File: src/rtl/pwm_multi_ch.sv
// pwm_multi_ch: N-channel PWM, one IDLE/LOW/HIGH FSM per channel, staged L/H lengths applied only at period boundaries.
// Latency: outputs registered, 1 cycle after the sampling edge; no backpressure. Option PWM_PERIOD_IRQ_EN adds period_done_o.
module pwm_multi_ch #(
    parameter int   N_CH       = 4,
    parameter int   WIDTH      = 8,
    parameter bit   IDLE_LEVEL = 1'b0,
    localparam int  CH_W       = (N_CH > 1) ? $clog2(N_CH) : 1
) (
    input  logic              clk_i,
    input  logic              reset_n_i,
    input  logic [N_CH-1:0]   start_i,
    input  logic [N_CH-1:0]   stop_i,
    input  logic              wr_en_i,
    input  logic [CH_W-1:0]   wr_ch_i,
    input  logic              wr_sel_i,
    input  logic [WIDTH-1:0]  wr_data_i,
`ifdef PWM_PERIOD_IRQ_EN
    output logic [N_CH-1:0]   period_done_o,
`endif
    output logic [N_CH-1:0]   pwm_out_o,
    output logic [N_CH-1:0]   busy_o
);

    typedef enum logic [1:0] {
        ST_IDLE = 2'd0,
        ST_LOW  = 2'd1,
        ST_HIGH = 2'd2
    } state_e;

    state_e           state_q [N_CH];
    state_e           state_d [N_CH];
    logic [WIDTH-1:0] cnt_q   [N_CH];
    logic [WIDTH-1:0] cnt_d   [N_CH];
    logic [WIDTH-1:0] al_q    [N_CH];
    logic [WIDTH-1:0] al_d    [N_CH];
    logic [WIDTH-1:0] ah_q    [N_CH];
    logic [WIDTH-1:0] ah_d    [N_CH];
    logic [WIDTH-1:0] sl_q    [N_CH];
    logic [WIDTH-1:0] sl_d    [N_CH];
    logic [WIDTH-1:0] sh_q    [N_CH];
    logic [WIDTH-1:0] sh_d    [N_CH];
    logic [N_CH-1:0]  bnd;
    logic [N_CH-1:0]  pwm_q;
    logic [N_CH-1:0]  pwm_d;
    logic [N_CH-1:0]  busy_q;
    logic [N_CH-1:0]  busy_d;
`ifdef PWM_PERIOD_IRQ_EN
    logic [N_CH-1:0]  done_q;
    logic [N_CH-1:0]  done_d;
`endif

    always_comb begin
        bnd    = '0;
        pwm_d  = '0;
        busy_d = '0;
`ifdef PWM_PERIOD_IRQ_EN
        done_d = '0;
`endif
        for (int c = 0; c < N_CH; c++) begin
            state_d[c] = state_q[c];
            cnt_d[c]   = cnt_q[c];
            al_d[c]    = al_q[c];
            ah_d[c]    = ah_q[c];
            sl_d[c]    = sl_q[c];
            sh_d[c]    = sh_q[c];

            // Out-of-range channel numbers never match any c, so they are dropped.
            if (wr_en_i && (wr_ch_i == CH_W'(c))) begin
                if (wr_sel_i) sh_d[c] = wr_data_i;
                else          sl_d[c] = wr_data_i;
            end

            unique case (state_q[c])
                ST_IDLE: begin
                    if (start_i[c] && !stop_i[c] && ((sl_q[c] != '0) || (sh_q[c] != '0))) begin
                        al_d[c] = sl_q[c];
                        ah_d[c] = sh_q[c];
                        if (sl_q[c] != '0) begin
                            state_d[c] = ST_LOW;
                            cnt_d[c]   = sl_q[c] - WIDTH'(1);
                        end else begin
                            state_d[c] = ST_HIGH;
                            cnt_d[c]   = sh_q[c] - WIDTH'(1);
                        end
                    end
                end
                ST_LOW: begin
                    if (stop_i[c]) begin
                        state_d[c] = ST_IDLE;
                        cnt_d[c]   = '0;
`ifdef PWM_PERIOD_IRQ_EN
                        done_d[c]  = 1'b1;
`endif
                    end else if (cnt_q[c] != '0) begin
                        cnt_d[c] = cnt_q[c] - WIDTH'(1);
                    end else if (ah_q[c] != '0) begin
                        state_d[c] = ST_HIGH;
                        cnt_d[c]   = ah_q[c] - WIDTH'(1);
                    end else begin
                        bnd[c] = 1'b1;
                    end
                end
                ST_HIGH: begin
                    if (stop_i[c]) begin
                        state_d[c] = ST_IDLE;
                        cnt_d[c]   = '0;
`ifdef PWM_PERIOD_IRQ_EN
                        done_d[c]  = 1'b1;
`endif
                    end else if (cnt_q[c] != '0) begin
                        cnt_d[c] = cnt_q[c] - WIDTH'(1);
                    end else begin
                        bnd[c] = 1'b1;
                    end
                end
                default: begin
                    state_d[c] = ST_IDLE;
                    cnt_d[c]   = '0;
                end
            endcase

            // Boundary reloads from the pre-write staging values (the _q copies).
            if (bnd[c]) begin
                al_d[c] = sl_q[c];
                ah_d[c] = sh_q[c];
`ifdef PWM_PERIOD_IRQ_EN
                done_d[c] = 1'b1;
`endif
                if (sl_q[c] != '0) begin
                    state_d[c] = ST_LOW;
                    cnt_d[c]   = sl_q[c] - WIDTH'(1);
                end else if (sh_q[c] != '0) begin
                    state_d[c] = ST_HIGH;
                    cnt_d[c]   = sh_q[c] - WIDTH'(1);
                end else begin
                    state_d[c] = ST_IDLE;
                    cnt_d[c]   = '0;
                end
            end

            unique case (state_d[c])
                ST_HIGH: pwm_d[c] = 1'b1;
                ST_LOW:  pwm_d[c] = 1'b0;
                default: pwm_d[c] = IDLE_LEVEL;
            endcase
            busy_d[c] = (state_d[c] != ST_IDLE);
        end
    end

    always_ff @(posedge clk_i or negedge reset_n_i) begin
        if (!reset_n_i) begin
            for (int c = 0; c < N_CH; c++) begin
                state_q[c] <= ST_IDLE;
                cnt_q[c]   <= '0;
                al_q[c]    <= '0;
                ah_q[c]    <= '0;
                sl_q[c]    <= '0;
                sh_q[c]    <= '0;
            end
            pwm_q  <= {N_CH{IDLE_LEVEL}};
            busy_q <= '0;
`ifdef PWM_PERIOD_IRQ_EN
            done_q <= '0;
`endif
        end else begin
            for (int c = 0; c < N_CH; c++) begin
                state_q[c] <= state_d[c];
                cnt_q[c]   <= cnt_d[c];
                al_q[c]    <= al_d[c];
                ah_q[c]    <= ah_d[c];
                sl_q[c]    <= sl_d[c];
                sh_q[c]    <= sh_d[c];
            end
            pwm_q  <= pwm_d;
            busy_q <= busy_d;
`ifdef PWM_PERIOD_IRQ_EN
            done_q <= done_d;
`endif
        end
    end

    assign pwm_out_o = pwm_q;
    assign busy_o    = busy_q;
`ifdef PWM_PERIOD_IRQ_EN
    assign period_done_o = done_q;
`endif

endmodule
File: config.mk
export PLATFORM = ihp-sg13g2
export DESIGN_NAME = pwm_multi_ch
export DESIGN_NICKNAME = d
export VERILOG_FILES = /design/src/rtl/pwm_multi_ch.sv
export SDC_FILE = /design/constraint.sdc
export NUM_CORES = 1
export LEC_CHECK = 0
export BUFFER_PORTS_ARGS = -buffer_cell sg13g2_buf_2
export CORE_ASPECT_RATIO = 0.9
export CORE_UTILIZATION = 45
export DETAILED_ROUTE_END_ITERATION = 7
export GPL_TIMING_DRIVEN = 0
export PLACE_DENSITY_LB_ADDON = 0.2
export SLEW_MARGIN = 20
export SYNTH_ARGS = -nofsm -noshare
export SYNTH_HDL_FRONTEND = slang
export SYNTH_SLANG_ARGS = --single-unit
File: constraint.sdc
create_clock -name clk_i -period 2.63 [get_ports clk_i]
set_input_delay 0.263 -clock clk_i [delete_from_list [all_inputs] [get_ports clk_i]]
set_output_delay 0.263 -clock clk_i [all_outputs]
set_load 0.01 [all_outputs]
# --- After elaboration in Yosys (flattened, before gate mapping) ---
# Cells that the tools add are included.
word_totals:
  ff_bits: 144
  in_bits: 22
  output_inout_bits: 8
  elab_cells: 259
op_classes:
  n_addsub: 16
  n_eq_ne: 27
  muxes: 124
  n_bitwise: 1
  reduce_logical: 69
ops:
  columns: ["op", "count"]
  rows:
  - ["two-way mux 8 bit", 52]
  - ["nonzero test 8 bit", 16]
  - ["subtractor 8 x 1 -> 8 bit, second input constant", 16]
  - ["one-hot mux 8 bit (3 select lines)", 4]
  - ["two-way mux 2 bit", 36]
  - ["two-way mux 1 bit", 24]
  - ["one-hot mux 2 bit (3 select lines)", 4]
  - ["AND reduction 2 bit", 12]
  - ["nonzero test 2 bit", 12]
  - ["== test 2 bit, second input constant", 10]
  - ["inequality test 5 bit, second input constant", 4]
  - ["inequality test 4 bit, second input constant", 4]
  - ["logical AND 1 bit", 12]
  - ["inequality test 3 bit, second input constant", 4]
  - ["AND reduction 3 bit", 4]
  - ["== test 2 x 1 -> 1 bit, second input constant", 5]
  - ["zero test 2 bit", 5]
  - ["one-hot mux 1 bit (2 select lines)", 4]
  - ["zero test 1 bit", 4]
  - ["logical OR 1 bit", 4]
  - ["inverter 1 bit", 1]

# --- Depth between registers and ports, before layout ---
# Gate-level depths: netlist (run 1).
logic_depth:
  depth_word: 8
  ltp_mapped: 10
  depth_no_buf: 6

# --- Worst setup path after synthesis (run 1) ---
# OpenSTA, ideal clock, no wires.
synth_path:
  path_type: "reg2reg"
  start: "register sl_q[8] (netlist bit)"
  end: "register cnt_q[8] (netlist bit)"
  setup_ns: 0.125
  arrival_ns: 1.125
  required_time_ns: 2.505
  setup_slack_ns: 1.380
  path_stages_with_launch: 11
  n_path_buf: 4
  period_less_slack_ns: 1.250
  path_cell_list: "dfrbpq_1 buf_4 or4_1 buf_4 nor2b_1 buf_2 a221oi_1 or2_1 buf_2 a221oi_1 a21oi_1"
synth_via:
  elab_chain_cells: 5
  word_cells_on_any_way: 11
  cone_classes: "1 x add/sub; 1 x eq/ne; 5 x mux; 4 x reduce/logical"
synth_rtl:
  columns: ["element", "line", "rtl"]
  rows:
  - ["start, declared", "38", "logic [WIDTH-1:0] sl_q [N_CH];"]
  - ["start signal, assigned by index", "171", "sl_q[c] <= sl_d[c];"]
  - ["subtractor 8 x 1 -> 8 bit or nonzero test 8 bit (tied branches)", null, null]
  - ["two-way mux 8 bit or logical OR 1 bit (tied branches)", "78, 75", null]
  - ["two-way mux 8 bit or logical AND 1 bit (tied branches)", "75", "if (start_i[c] && !stop_i[c] && ((sl_q[c] != '0) || (sh_q[c] != '0))) begin"]
  - ["one-hot mux 8 bit (3 select lines) or inequality test 3 bit (tied branches)", null, null]
  - ["two-way mux 8 bit or AND reduction 3 bit (tied branches)", null, null]
  - ["end signal, assigned by index", "168", "cnt_q[c] <= cnt_d[c];"]
  - ["end, declared", "32", "logic [WIDTH-1:0] cnt_q [N_CH];"]
# Parallel ways exist; a longest one is shown, timed or not. The select of a mux whose other input is x is not followed.
# A chain may end at the register's enable or synchronous reset.

# --- Worst setup path in the final report (run 1) ---
layout_path:
  start: "register sl_q[26] (netlist bit)"
  end: "register cnt_q[30] (netlist bit)"
# Same word-level chain as after synthesis.

==> results of run 1 <==
[cells in the final DEF (no fill, tap or decap), drive strengths merged, types with 8 or more instances in the layout]
master,Yosys,layout
inv,27,39
or3,8,8
o21ai,89,89
buf,99,211
nand4,9,9
a22oi,41,41
a221oi,11,11
nor2b,27,27
or4,20,20
nor3,35,35
nand2,71,71
nand3,32,32
nor2,52,52
or2,19,19
a21o,15,15
and2,20,20
xor2,23,23
nand2b,35,35
nor4,29,29
mux2,94,94
a21oi,66,66
xnor2,28,28
dfrbpq,140,140
[state kept, by name, indices dropped and copies added (netlist names)]
signal and flops:
ah_q 32, cnt_q 32, sh_q 32, sl_q 32, state_q 8, busy_o 4
[worst paths after layout]
check / startpoint / to / slack (ns) / cells after the start
max in group asynchronous: reset_n_i / ah_q[12] / 1.63 / 5
worst min-delay path: stop_i[3] / state_q[0] / 0.14 / 4
worst max register to register: sl_q[26] / cnt_q[30] / 0.83 / 11
min in group asynchronous: reset_n_i / sl_q[5] / 0.23 / 2
worst min register to register: cnt_q[19] / cnt_q[19] / 0.31 / 2
worst max-delay path: sl_q[26] / cnt_q[30] / 0.83 / 11
[where the power goes]
group | internal, W | switching, W
Sequential | 0.00381 | 0.000370
Combinational | 0.00111 | 0.00114
Clock | 0.00181 | 0.000782
[cell families after synthesis]
group | count (synthesis) | share of synthesized area [%]
and+or+nand+nor | 365 | 21.66
DFF | 140 | 42.20
AOI/OAI and AO/OA | 222 | 13.71
buffers and inverters | 126 | 7.380
xor gates and xnor gates | 51 | 4.555
muxes | 94 | 10.49
[metrics by stage]
stage | setup slack (ns) | utilization [%] | std cells | power, W | hold slack (ns)
6_report | 0.8335 | 51.62 | 1122 | 0.009028 | 0.1445
2_1_floorplan | 1.380 | - | 998 | 0.005903 | 0.2798
4_1_cts | 0.8384 | 51.62 | 1122 | 0.009046 | 0.1238
3_5_place_dp | 0.8395 | 47.20 | 1061 | 0.006430 | 0.3068
5_1_grt | 0.6915 | 51.62 | 1122 | 0.009473 | 0.1401
3_3_place_gp | 0.3110 | 46.28 | 1016 | 0.006397 | 0.3033
[synthesized netlist by cell type]
| cell type | n |
|---|---|
| mux2_1 | 94 |
| nand3_1 | 32 |
| nor2b_1 | 27 |
| a22oi_1 | 41 |
| xor2_1 | 23 |
| or2_1 | 19 |
| a21o_1 | 15 |
| o21ai_1 | 89 |
| buf_4 | 23 |
| a21oi_1 | 61 |
| inv_1 | 27 |
| nand2b_2 | 2 |
| nor3_1 | 32 |
| buf_8 | 8 |
| xnor2_1 | 28 |
| and2_1 | 18 |
| nor4_2 | 12 |
| nand2_2 | 5 |
| nor2_2 | 3 |
| nor3_2 | 3 |
| nor4_1 | 17 |
| nor2_1 | 49 |
| nand3b_1 | 4 |
| nand2_1 | 66 |
| a221oi_1 | 11 |
| or4_1 | 20 |
| buf_2 | 20 |
| nand4_1 | 9 |
| and2_2 | 2 |
| a21oi_2 | 5 |
| dfrbpq_1 | 140 |
| and3_1 | 4 |
| nand2b_1 | 33 |
| or3_1 | 8 |
| buf_1 | 48 |
[worst reg2reg max path: stages (launching register included)]
cell      delay (ns)
dfrbpq_1        0.17
buf_4           0.08
or4_1           0.23
nor4_2          0.13
buf_4           0.12
buf_1           0.16
a21oi_2         0.15
a21oi_2         0.16
buf_8           0.11
buf_1           0.18
a22oi_1         0.13
o21ai_1         0.05
[layout make-up]
class	count	area, um^2
Inverter	27	147.0
Clock buffer	49	1504
Multi-Input combinational cell	732	8196
Sequential cell	140	6858
Buffer	99	1052
Clock inverter	12	65.32
Fill cell	2014	17160
Timing Repair Buffer	63	489.9
[per-layer routing]
metal	GRT usage [%]	part of all wire, %	vias to the layer above
Metal1	-	-	3856
Metal2	19.02	53	3352
Metal3	13.23	45	114
Metal4	0.01739	2.0	0
Metal5	0	0	-
==> summary.md, run 1 <==
| Metric | Value |
|---|---|
| Status | `finished with violations` |
| Failing checks | `max-fanout violations` |
| Pin count of the biggest net entering global routing | `17` |
| Synth warn | `1` |
| Post-CTS Setup Inserts | `0` |
| Post-CTS sizing | `0` |
| Initial Util | `45.82%` |
| Cells after synthesis | `998` |
| GRT Resource Usage Total | `7.923%` |
| Wire length on Metal2 | `15540 um` |
| Buf/Inv on CP | `5` |
| Syn Nets | `1020` |
| Post-DR wirelength/cell | `26.36 um` |
| # H-tree levels | `5` |
| Die ar. | `50670 um^2` |
| Worst VDD drop | `11.07 mV` |
| Crit-path max FO | `8` |
| Clock sink count | `140` |
| Routed wire length | `29580 um` |
| Metal3 WL | `13450 um` |
| Unrepaired setup endpoints after global routing | `no` |
| Core Box Area | `35480 um^2` |
| RePlAce Congestion | `0.4708` |
| Crit start category | `flip-flop` |
| Grt ovf | `0` |
| Largest area contributor in the netlist | `dfrbpq_1` |
| Final TNS setup | `0 ns` |
| Vias in the first global route | `7522` |
| Post-route minimum period | `1.797 ns` |
| Post-synth cell types | `35` |
| Antenna diodes | `0` |
| TritonRoute pass-1 iters | `4` |
| Layout area overhead | `12.67%` |
| Antenna-violating nets left | `0` |
| Setup CP Type | `reg2reg` |
| Tapcells | `0` |
| Input/output buffers | `18` |
| Finished Cell Area | `18310 um^2` |
| Final hold vios | `0` |
| Dpl hpwl | `21930 um` |
| Clock root buffer | `buf_8` |
| Seq cells post-synth | `140` |
| Post-DR vias/cell | `6.526` |
| Metal4 WL | `584 um` |
| Sequential-to-total area share from yosys stat | `42.20%` |
| Layout Nets | `1134` |
| Placed Area | `16740 um^2` |
| Top post-synthesis cells by area | `dfrbpq_1 42%, mux2_1 10%, o21ai_1 5.0%` |
| P per Cell Area | `493.0 nW/um^2` |
| Worst path slowest cell | `or4_1` |
| Cell area after synthesis | `16250 um^2` |
| Lkg Pwr | `1191 nW` |
| Hold Buf Count CTS | `0` |
| Max-fanout violation count | `1` |
| Area share of the largest cell type after synthesis | `42.20%` |
| Rel. slew slack | `85.65%` |
| Layout Skew | `0.007641 ns` |
| Final period utilization | `68.31%` |
| CTS clk-pin slew, worst paths | `0.03 ns` |
| Site row count | `47` |
| Slew @ Worst Pin | `0.3599 ns` |
| Max frequency | `0.5566 GHz` |
| Via count | `7322` |
| Kind of cell adding the most delay to the critical path | `buffers and inverters` |
| Worst path required time | `2.87 ns` |
| Crit path DAT | `2.03 ns` |
| Max-Cap Viols | `0` |
| Layout cell share with drive strength beyond 1 | `13.37%` |
| Worst path cell trace | `buf_4 > or4_1 > nor4_2 > buf_4 > buf_1 > a21oi_2 > a21oi_2 > buf_8 > buf_1 > a22oi_1 > o21ai_1` |
| CTS tree | `built` |
| I/O pins | `30` |
| Initial antenna violation count | `0` |
| TritonCTS Buffers | `49` |
| Die height | `215.3 um` |
| First-pass GRT wire length | `47580 um` |
| Critical Path Max Stage Delay | `0.23 ns` |
| Worst-skew pair later-pin latency | `0.37 ns` |
| Starting DRC count in detailed routing | `390` |
| Final setup fails | `0` |
| Worst hold path class | `in2reg` |
| Clk buf depth | `3` |
| CP Capture Type | `flip-flop` |
| Mean Syn Cell Area | `16.29 um^2` |
| Final Max Tran Viols | `0` |
| DRC Markers | `0` |
| DIE WIDTH | `235.3 um` |
Note: power is estimated with default switching activity, not from simulation.
==> inputs of run 2 (changes only) <==
--- a/config.mk
+++ b/config.mk
@@ -5,6 +5,7 @@
 export SDC_FILE = /design/constraint.sdc
 export NUM_CORES = 1
 export LEC_CHECK = 0
+export ABC_AREA = 1
 export BUFFER_PORTS_ARGS = -buffer_cell sg13g2_buf_2
 export CORE_ASPECT_RATIO = 0.9
 export CORE_UTILIZATION = 45
==> constraint.sdc (replaced) <==
create_clock -name clk_i -period 1.5 [get_ports clk_i]
set_input_delay 0.15 -clock clk_i [delete_from_list [all_inputs] [get_ports clk_i]]
set_output_delay 0.15 -clock clk_i [all_outputs]
set_load 0.01 [all_outputs]
==> summary.md, run 2 <==
| Metric | Value |
|---|---|
| Crit start category | `flip-flop` |
| TritonCTS Buffers | `49 (unchanged)` |
| Slew @ Worst Pin | `0.3023 ns (-0.05762 ns)` |
| Hold Path Cell Cnt | `4 (unchanged)` |
| Layout Skew | `0.01243 ns (+0.004785 ns)` |
| Routing usage on Metal2 | `21.24% (+2.2 points)` |
| Initial antenna violation count | `0 (unchanged)` |
| Unrepaired setup endpoints after global routing | `yes` |
| Most frequent CP cell | `nand2_2` |
| Setup CP Type | `reg2reg` |
| Starting DRC count in detailed routing | `435 (+12%)` |
| Cells after synthesis | `1144 (+15%)` |
| Placed Area | `15980 um^2 (-4.6%)` |
| DIE WIDTH | `230.0 um (-2.3%)` |
| Flop2flop setup slack | `-0.03 ns (-0.86 ns)` |
| I/O pins | `30 (unchanged)` |
| Vias in the first global route | `8034 (+6.8%)` |
| Synth Flop Type | `dfrbpq_1` |
| Syn Nets | `1166 (+14%)` |
| Final TNS setup | `-0.1335 ns (-0.1335 ns)` |
| Lkg Pwr | `1034 nW (-13%)` |
| Clock root buffer | `buf_8` |
| Worst path cell trace | `nor3_2 > nand3_1 > buf_1 > nor2_2 > nand2_2 > nor2_2 > buf_8 > nand2_2 > nand2_2 > o21ai_1 > buf_4 > buf_8 > buf_16 > o21ai_1` |
| Post-synth cell types | `35 (unchanged)` |
| Antenna diodes | `0 (unchanged)` |
| Crit path DAT | `1.76 ns (-0.27 ns)` |
| Post-route minimum period | `1.528 ns (-0.2689 ns)` |
| Final hold vios | `0 (unchanged)` |
| Failing checks | `max-fanout violations, negative setup slack` |
| Worst-skew pair later-pin latency | `0.38 ns (about the same)` |
| Routed wire length | `31770 um (+7.4%)` |
| Largest area contributor in the netlist | `dfrbpq_1` |
| First-pass GRT wire length | `49930 um (+4.9%)` |
| GRT Resource Usage Total | `8.618% (+0.70 points)` |
| Final Non-Filler Cells | `1412 (+26%)` |
| Tapcells | `0 (unchanged)` |
| Finished Cell Area | `19150 um^2 (+4.6%)` |
| Grt ovf | `0 (unchanged)` |
| Layout area overhead | `24.38%` |
| Max-fanout violation count | `1 (unchanged)` |
| # H-tree levels | `5 (unchanged)` |
| Post-synth top cells | `295 x nand2_1, 140 x dfrbpq_1, 129 x o21ai_1` |
| RePlAce Congestion | `0.4597 (-2.4%)` |
| Most common cell after layout, fill and taps aside | `nand2_1` |
| Gr busiest metal | `Metal2` |
| Mean Syn Cell Area | `13.46 um^2 (-17%)` |
| Metal4 Usage GRT | `0.1238% (+0.11 points)` |
| Clk buf depth | `3 (unchanged)` |
| Critical Path Max Stage Delay | `0.19 ns (-0.04 ns)` |
| Sequential-to-total area share from yosys stat | `44.55% (+2.3 points)` |
| Top post-synthesis cells by area | `dfrbpq_1 45%, nand2_1 14%, o21ai_1 7.6%` |
| Synth warn | `1 (unchanged)` |
| Max-Cap Viols | `0 (unchanged)` |
| Layout cell share with drive strength beyond 1 | `18.84% (+5.5 points)` |
| Most frequent cells in the layout | `266 x nand2_1, 172 x buf_1, 132 x inv_1, 129 x o21ai_1, 115 x dfrbpq_1` |
| Post-DR vias/cell | `5.815 (-11%)` |
| Hold Startpoint | `stop_i[1]` |
| Dpl hpwl | `21420 um (-2.3%)` |
| Seq cells post-synth | `140 (unchanged)` |
| GR Util Metal3 | `13.75% (+0.52 points)` |
| Max frequency | `0.6546 GHz (+18%)` |
| Final setup fails | `8 (+8)` |
| Place WS | `-0.4934 ns (-1.333 ns)` |
| Final period utilization | `101.8% (+34 points)` |
| Clock sink count | `140 (unchanged)` |
| WHS Endpoint | `state_q[4]` |
| Placed cells | `1217 (+15%)` |
| Buf/Inv on CP | `5 (unchanged)` |
| Layout fillers | `1906 (-5.4%)` |
| DRC Markers | `0 (unchanged)` |
| Die ar. | `48410 um^2 (-4.5%)` |
| Core Box Area | `33800 um^2 (-4.7%)` |
| Pin count of the biggest net entering global routing | `17 (unchanged)` |
| Util after Layout | `56.66% (+5.0 points)` |
| Worst VDD drop | `9.117 mV (-18%)` |
| Reg2Reg Capture Point | `ah_q[28]` |
| TritonRoute pass-1 iters | `4 (unchanged)` |
| Via count | `8211 (+12%)` |
| Worst reg-to-reg path cell count | `14 (+3)` |
| Initial Util | `45.55% (-0.27 points)` |
| Worst path slowest cell | `dfrbpq_2` |
| Worst path required time | `1.73 ns (-1.14 ns)` |
| Die height | `210.5 um (-2.2%)` |
| Count leader, synth | `nand2_1` |
| CP Capture Type | `flip-flop` |
| Kind of cell adding the most delay to the critical path | `simple AND/OR/NAND/NOR gates` |
| R2R Path Start | `sl_q[24]` |
| Hold Buf Count CTS | `0 (unchanged)` |
| Antenna-violating nets left | `0 (unchanged)` |
| Layout Nets | `1424 (+26%)` |
| Status | `finished with violations` |
| Area share of the largest cell type after synthesis | `44.55% (+2.3 points)` |
| Input/output buffers | `28 (+10)` |
| Site row count | `46 (-2.1%)` |
| Post-DR wirelength/cell | `22.50 um (-15%)` |
| Crit-path max FO | `8 (unchanged)` |
| Worst setup margin | `-0.02757 ns (-0.8611 ns)` |
| Cell area after synthesis | `15400 um^2 (-5.3%)` |
| Final Max Tran Viols | `0 (unchanged)` |
| Rel. slew slack | `87.95% (+2.3 points)` |
| CTS tree | `built` |
| Worst hold path class | `in2reg` |
| CTS clk-pin slew, worst paths | `0.02 ns (about the same)` |
| P per Cell Area | `799.1 nW/um^2 (+62%)` |
-- run 2: cell count changes in the layout (fill, tap and decap cells not counted), moves of 29 or more --
cell | previous run | this run
nand2_1 | 66 | 266
inv_1 | 39 | 132
mux2_1 | 94 | 5
buf_1 | 93 | 172
nand2_2 | 5 | 49
o21ai_1 | 89 | 129
nor2_1 | 49 | 87
nor2_2 | 3 | 37
nor3_1 | 32 | 3
-- run 2: worst max path at each step --
stage / start / end / slack, ns / depth (start not counted)
5_1_grt: sl_q[24] / ah_q[28] / -0.12 / 14
3_5_place_dp: cnt_q[0] / ah_q[6] / -0.49 / 14
6_report: sl_q[24] / ah_q[28] / -0.03 / 14
4_1_cts: ah_q[8] / busy_o[2] / 0.0006 / 14
2_1_floorplan: cnt_q[1] / ah_q[1] / 0.12 / 10
3_3_place_gp: reset_n_i / ah_q[14] / -0.75 / 1
-- run 2: cell type report --
class	count	area [um^2]	area share, %
Timing Repair Buffer	211	1916	10.00
Sequential cell	140	6904	36.05
Clock inverter	12	65.32	0.3411
Clock buffer	49	1504	7.854
Inverter	130	758.4	3.960
Multi-Input combinational cell	840	7679	40.09
Buffer	30	324.8	1.696
-- run 2: repair_timing --
| action | in CTS | in global routing |
|---|---|---|
| gates resized for setup | 56 | 93 |
| setup buffers | 91 | 57 |
| hold endpoints to repair | 0 | 0 |
| pin swaps | 44 | 73 |
| setup endpoints to repair | 76 | 75 |
-- run 2: through the flow --
| stage | hold slack (ns) | power [W] |
|---|---|---|
| after floorplan | 0.2470 | 0.009282 |
| final | 0.1028 | 0.01530 |
| after detailed placement | 0.2817 | 0.01008 |
| after global routing | 0.1012 | 0.01605 |
| after global placement | 0.2801 | 0.01000 |
| after CTS | 0.06652 | 0.01498 |
-- run 2: metal layers --
layer,part of all wire [%],wire (um),vias to the layer above
Metal2,54,17320,3687
Metal4,3.7,1181,0
Metal5,0,0,-
Metal1,-,-,4308
Metal3,42,13280,216
-- run 2: worst min-delay path, cell delays in order --
cell and delay, ns:
buf_2 0.07, inv_1 0.05, nand2_1 0.07, o21ai_1 0.08
-- run 2: power by group --
part	switching, W	internal (W)
Combinational	0.00196	0.00160
Sequential	0.000620	0.00655
Clock	0.00139	0.00318
-- run 2: cell families (layout without fill, tap and decap cells) --
family / after synthesis / after routing / synth area share (%)
XOR/XNOR: 42 / 42 / 3.960
buffers and inverters: 164 / 432 / 7.189
AO/OA/AOI/OAI: 220 / 220 / 13.31
multiplexers: 7 / 7 / 0.8485
AND/OR/NAND/NOR: 571 / 571 / 30.14
flip-flops: 140 / 140 / 44.55
==> inputs of run 3 (changes only) <==
--- a/config.mk
+++ b/config.mk
@@ -8,7 +8,8 @@
 export ABC_AREA = 1
 export BUFFER_PORTS_ARGS = -buffer_cell sg13g2_buf_2
 export CORE_ASPECT_RATIO = 0.9
-export CORE_UTILIZATION = 45
+export CORE_UTILIZATION = 30
+export CTS_BUF_LIST = sg13g2_buf_16
 export DETAILED_ROUTE_END_ITERATION = 7
 export GPL_TIMING_DRIVEN = 0
 export PLACE_DENSITY_LB_ADDON = 0.2
==> summary.md, run 3 (synthesis gave the netlist of run 2 again) <==
| Metric | Value |
|---|---|
| Status | `finished with violations` |
| Failing checks | `max-fanout violations, negative setup slack` |
| Vias in the first global route | `8355 (+4.0%)` |
| P per Cell Area | `855.5 nW/um^2 (+7.0%)` |
| Dpl hpwl | `23190 um (+8.3%)` |
| Layout Nets | `1440 (+1.1%)` |
| Clock sink count | `140 (unchanged)` |
| DRC Markers | `0 (unchanged)` |
| Lkg Pwr | `2022 nW (+96%)` |
| Slew @ Worst Pin | `0.3482 ns (+0.04590 ns)` |
| Crit-path max FO | `8 (unchanged)` |
| First-pass GRT wire length | `52680 um (+5.5%)` |
| Die ar. | `68430 um^2 (+41%)` |
| Core Box Area | `50400 um^2 (+49%)` |
| Post-route minimum period | `1.502 ns (-0.02547 ns)` |
| Top Metal Used | `Metal4` |
| Metal4 WL | `387 um (-67%)` |
| Worst setup margin | `-0.002098 ns (+0.02547 ns)` |
| Final hold vios | `0 (unchanged)` |
| Tapcells | `0 (unchanged)` |
| DIE WIDTH | `273.8 um (+19%)` |
| Rel. slew slack | `86.12% (-1.8 points)` |
| Worst path required time | `1.65 ns (-0.08 ns)` |
| Input/output buffers | `28 (unchanged)` |
| Setup CP Type | `reg2reg` |
| Final period utilization | `100.1% (-1.7 points)` |
| Util after Layout | `40.23% (-16 points)` |
| Crit start category | `flip-flop` |
| Layout cell share with drive strength beyond 1 | `21.15% (+2.3 points)` |
| Max frequency | `0.6657 GHz (+1.7%)` |
| Worst VDD drop | `18.40 mV (+100%)` |
| Layout fillers | `3182 (+67%)` |
| Site row count | `56 (+22%)` |
| Via count | `8165 (-0.56%)` |
| Worst-skew pair later-pin latency | `0.29 ns (-0.09 ns)` |
| Wire length on Metal2 | `18580 um (+7.3%)` |
| Most common cell after layout, fill and taps aside | `nand2_1` |
| GRT Resource Usage Total | `6.467% (-2.2 points)` |
| Worst hold path class | `in2reg` |
| Layout Skew | `0.01071 ns (-0.001718 ns)` |
| CTS tree | `built` |
| Final Power | `0.01734 W (+13%)` |
| CP Capture Type | `flip-flop` |
| Metal3 WL | `14610 um (+10%)` |
| Initial Util | `30.55% (-15 points)` |
| Final Max Tran Viols | `0 (unchanged)` |
| Grt ovf | `0 (unchanged)` |
| Max-fanout violation count | `1 (unchanged)` |
| Final setup fails | `1 (-7)` |
| Starting DRC count in detailed routing | `351 (-19%)` |
| Unrepaired setup endpoints after global routing | `yes` |
| Max-Cap Viols | `0 (unchanged)` |
| Clk buf depth | `3 (unchanged)` |
| Most frequent cells in the layout | `257 x nand2_1, 182 x buf_1, 133 x inv_1, 129 x o21ai_1, 114 x dfrbpq_1` |
| Initial antenna violation count | `0 (unchanged)` |
| Post-DR wirelength/cell | `23.52 um (+4.5%)` |
| Pin count of the biggest net entering global routing | `17 (unchanged)` |
| TritonCTS Buffers | `49 (unchanged)` |
| Routed wire length | `33580 um (+5.7%)` |
| TritonRoute pass-1 iters | `4 (unchanged)` |
| CTS clk-pin slew, worst paths | `0.02 ns (about the same)` |
| Antenna-violating nets left | `0 (unchanged)` |
| Crit path DAT | `1.65 ns (-0.11 ns)` |
| Post-DR vias/cell | `5.718 (-1.7%)` |
| I/O pins | `30 (unchanged)` |
| # H-tree levels | `5 (unchanged)` |
| Layout area overhead | `31.68%` |
| Die height | `249.9 um (+19%)` |
| RePlAce Congestion | `0.4502 (-2.1%)` |
| Clock root buffer | `buf_16` |
| Antenna diodes | `0 (unchanged)` |
## run 3: cell count changes in the layout (fill, tap and decap cells not counted), moves of 4 or more
cell     delta
buf_16     +36
buf_8      -30
a21oi_1    -13
a21oi_2    +13
buf_1      +10
nand2_1     -9
nand2_2     +9
nor2_1      -7
nor2_2      +7
buf_2       +4
buf_4       -4
## run 3: through the flow
step	instances	setup WS [ns]	setup TNS, ns	hold slack (ns)	instance area [um^2]
3_3_place_gp	1172	-0.7988	-111.17	0.2807	15650
4_1_cts	1374	0.003094	0	0.1680	19210
3_5_place_dp	1218	-0.5095	-19.33	0.2860	15980
6_report	1428	-0.002098	-0.002098	0.1899	20270
5_1_grt	1428	-0.09694	-2.097	0.2109	20270
2_1_floorplan	1144	0.1248	0	0.2470	15400
## run 3: layout make-up
class / count / area [um^2] / area share [%]
Clock buffer: 49 / 2223 / 10.96
Clock inverter: 12 / 65.32 / 0.3222
Sequential cell: 140 / 6906 / 34.06
Buffer: 30 / 335.7 / 1.656
Inverter: 130 / 769.3 / 3.795
Timing Repair Buffer: 227 / 2163 / 10.67
Multi-Input combinational cell: 840 / 7813 / 38.54
## run 3: repair_timing
item                       4_1_cts  5_1_grt
pin swaps                       38       89
setup buffers                   98       78
hold buffers                     0        0
cloned                           0        0
gates resized for setup         60      131
setup endpoints to repair       76       75
## run 3: worst max-delay path: stages, from the launching register on
cell and delay [ns]:
dfrbpq_2 0.19, nor3_2 0.11, nand3_1 0.15, nor2_2 0.10, nand2_2 0.07, nor2_2 0.09, buf_8 0.10, nand2_2 0.07
nand2_2 0.06, o21ai_1 0.08, buf_4 0.10, buf_8 0.08, buf_16 0.07, o21ai_1 0.10
## run 3: worst paths after layout
check | start | to | slack, ns | depth (start not counted)
max in group asynchronous | reset_n_i | sh_q[19] | 0.49 | 5
worst min-delay path | stop_i[1] | state_q[4] | 0.19 | 4
worst min register to register | sl_q[4] | sl_q[4] | 0.29 | 2
worst max register to register | sl_q[24] | ah_q[24] | -0.002 | 13
worst max-delay path | sl_q[24] | ah_q[24] | -0.002 | 13
min in group asynchronous | reset_n_i | state_q[5] | 0.23 | 2
## run 3: power by group
part	internal, W	switching [W]	total [W]
clock	0.00475	0.00167	0.00643
combinational	0.00170	0.00202	0.00373
sequential	0.00656	0.000630	0.00719
total	0.0130	0.00433	0.0173
## run 3: layer usage
layer | up-vias | track usage, %
Metal1 | 4346 | -
Metal2 | 3739 | 16.07
Metal3 | 80 | 10.39
Metal4 | 0 | 0.04457
Metal5 | - | 0
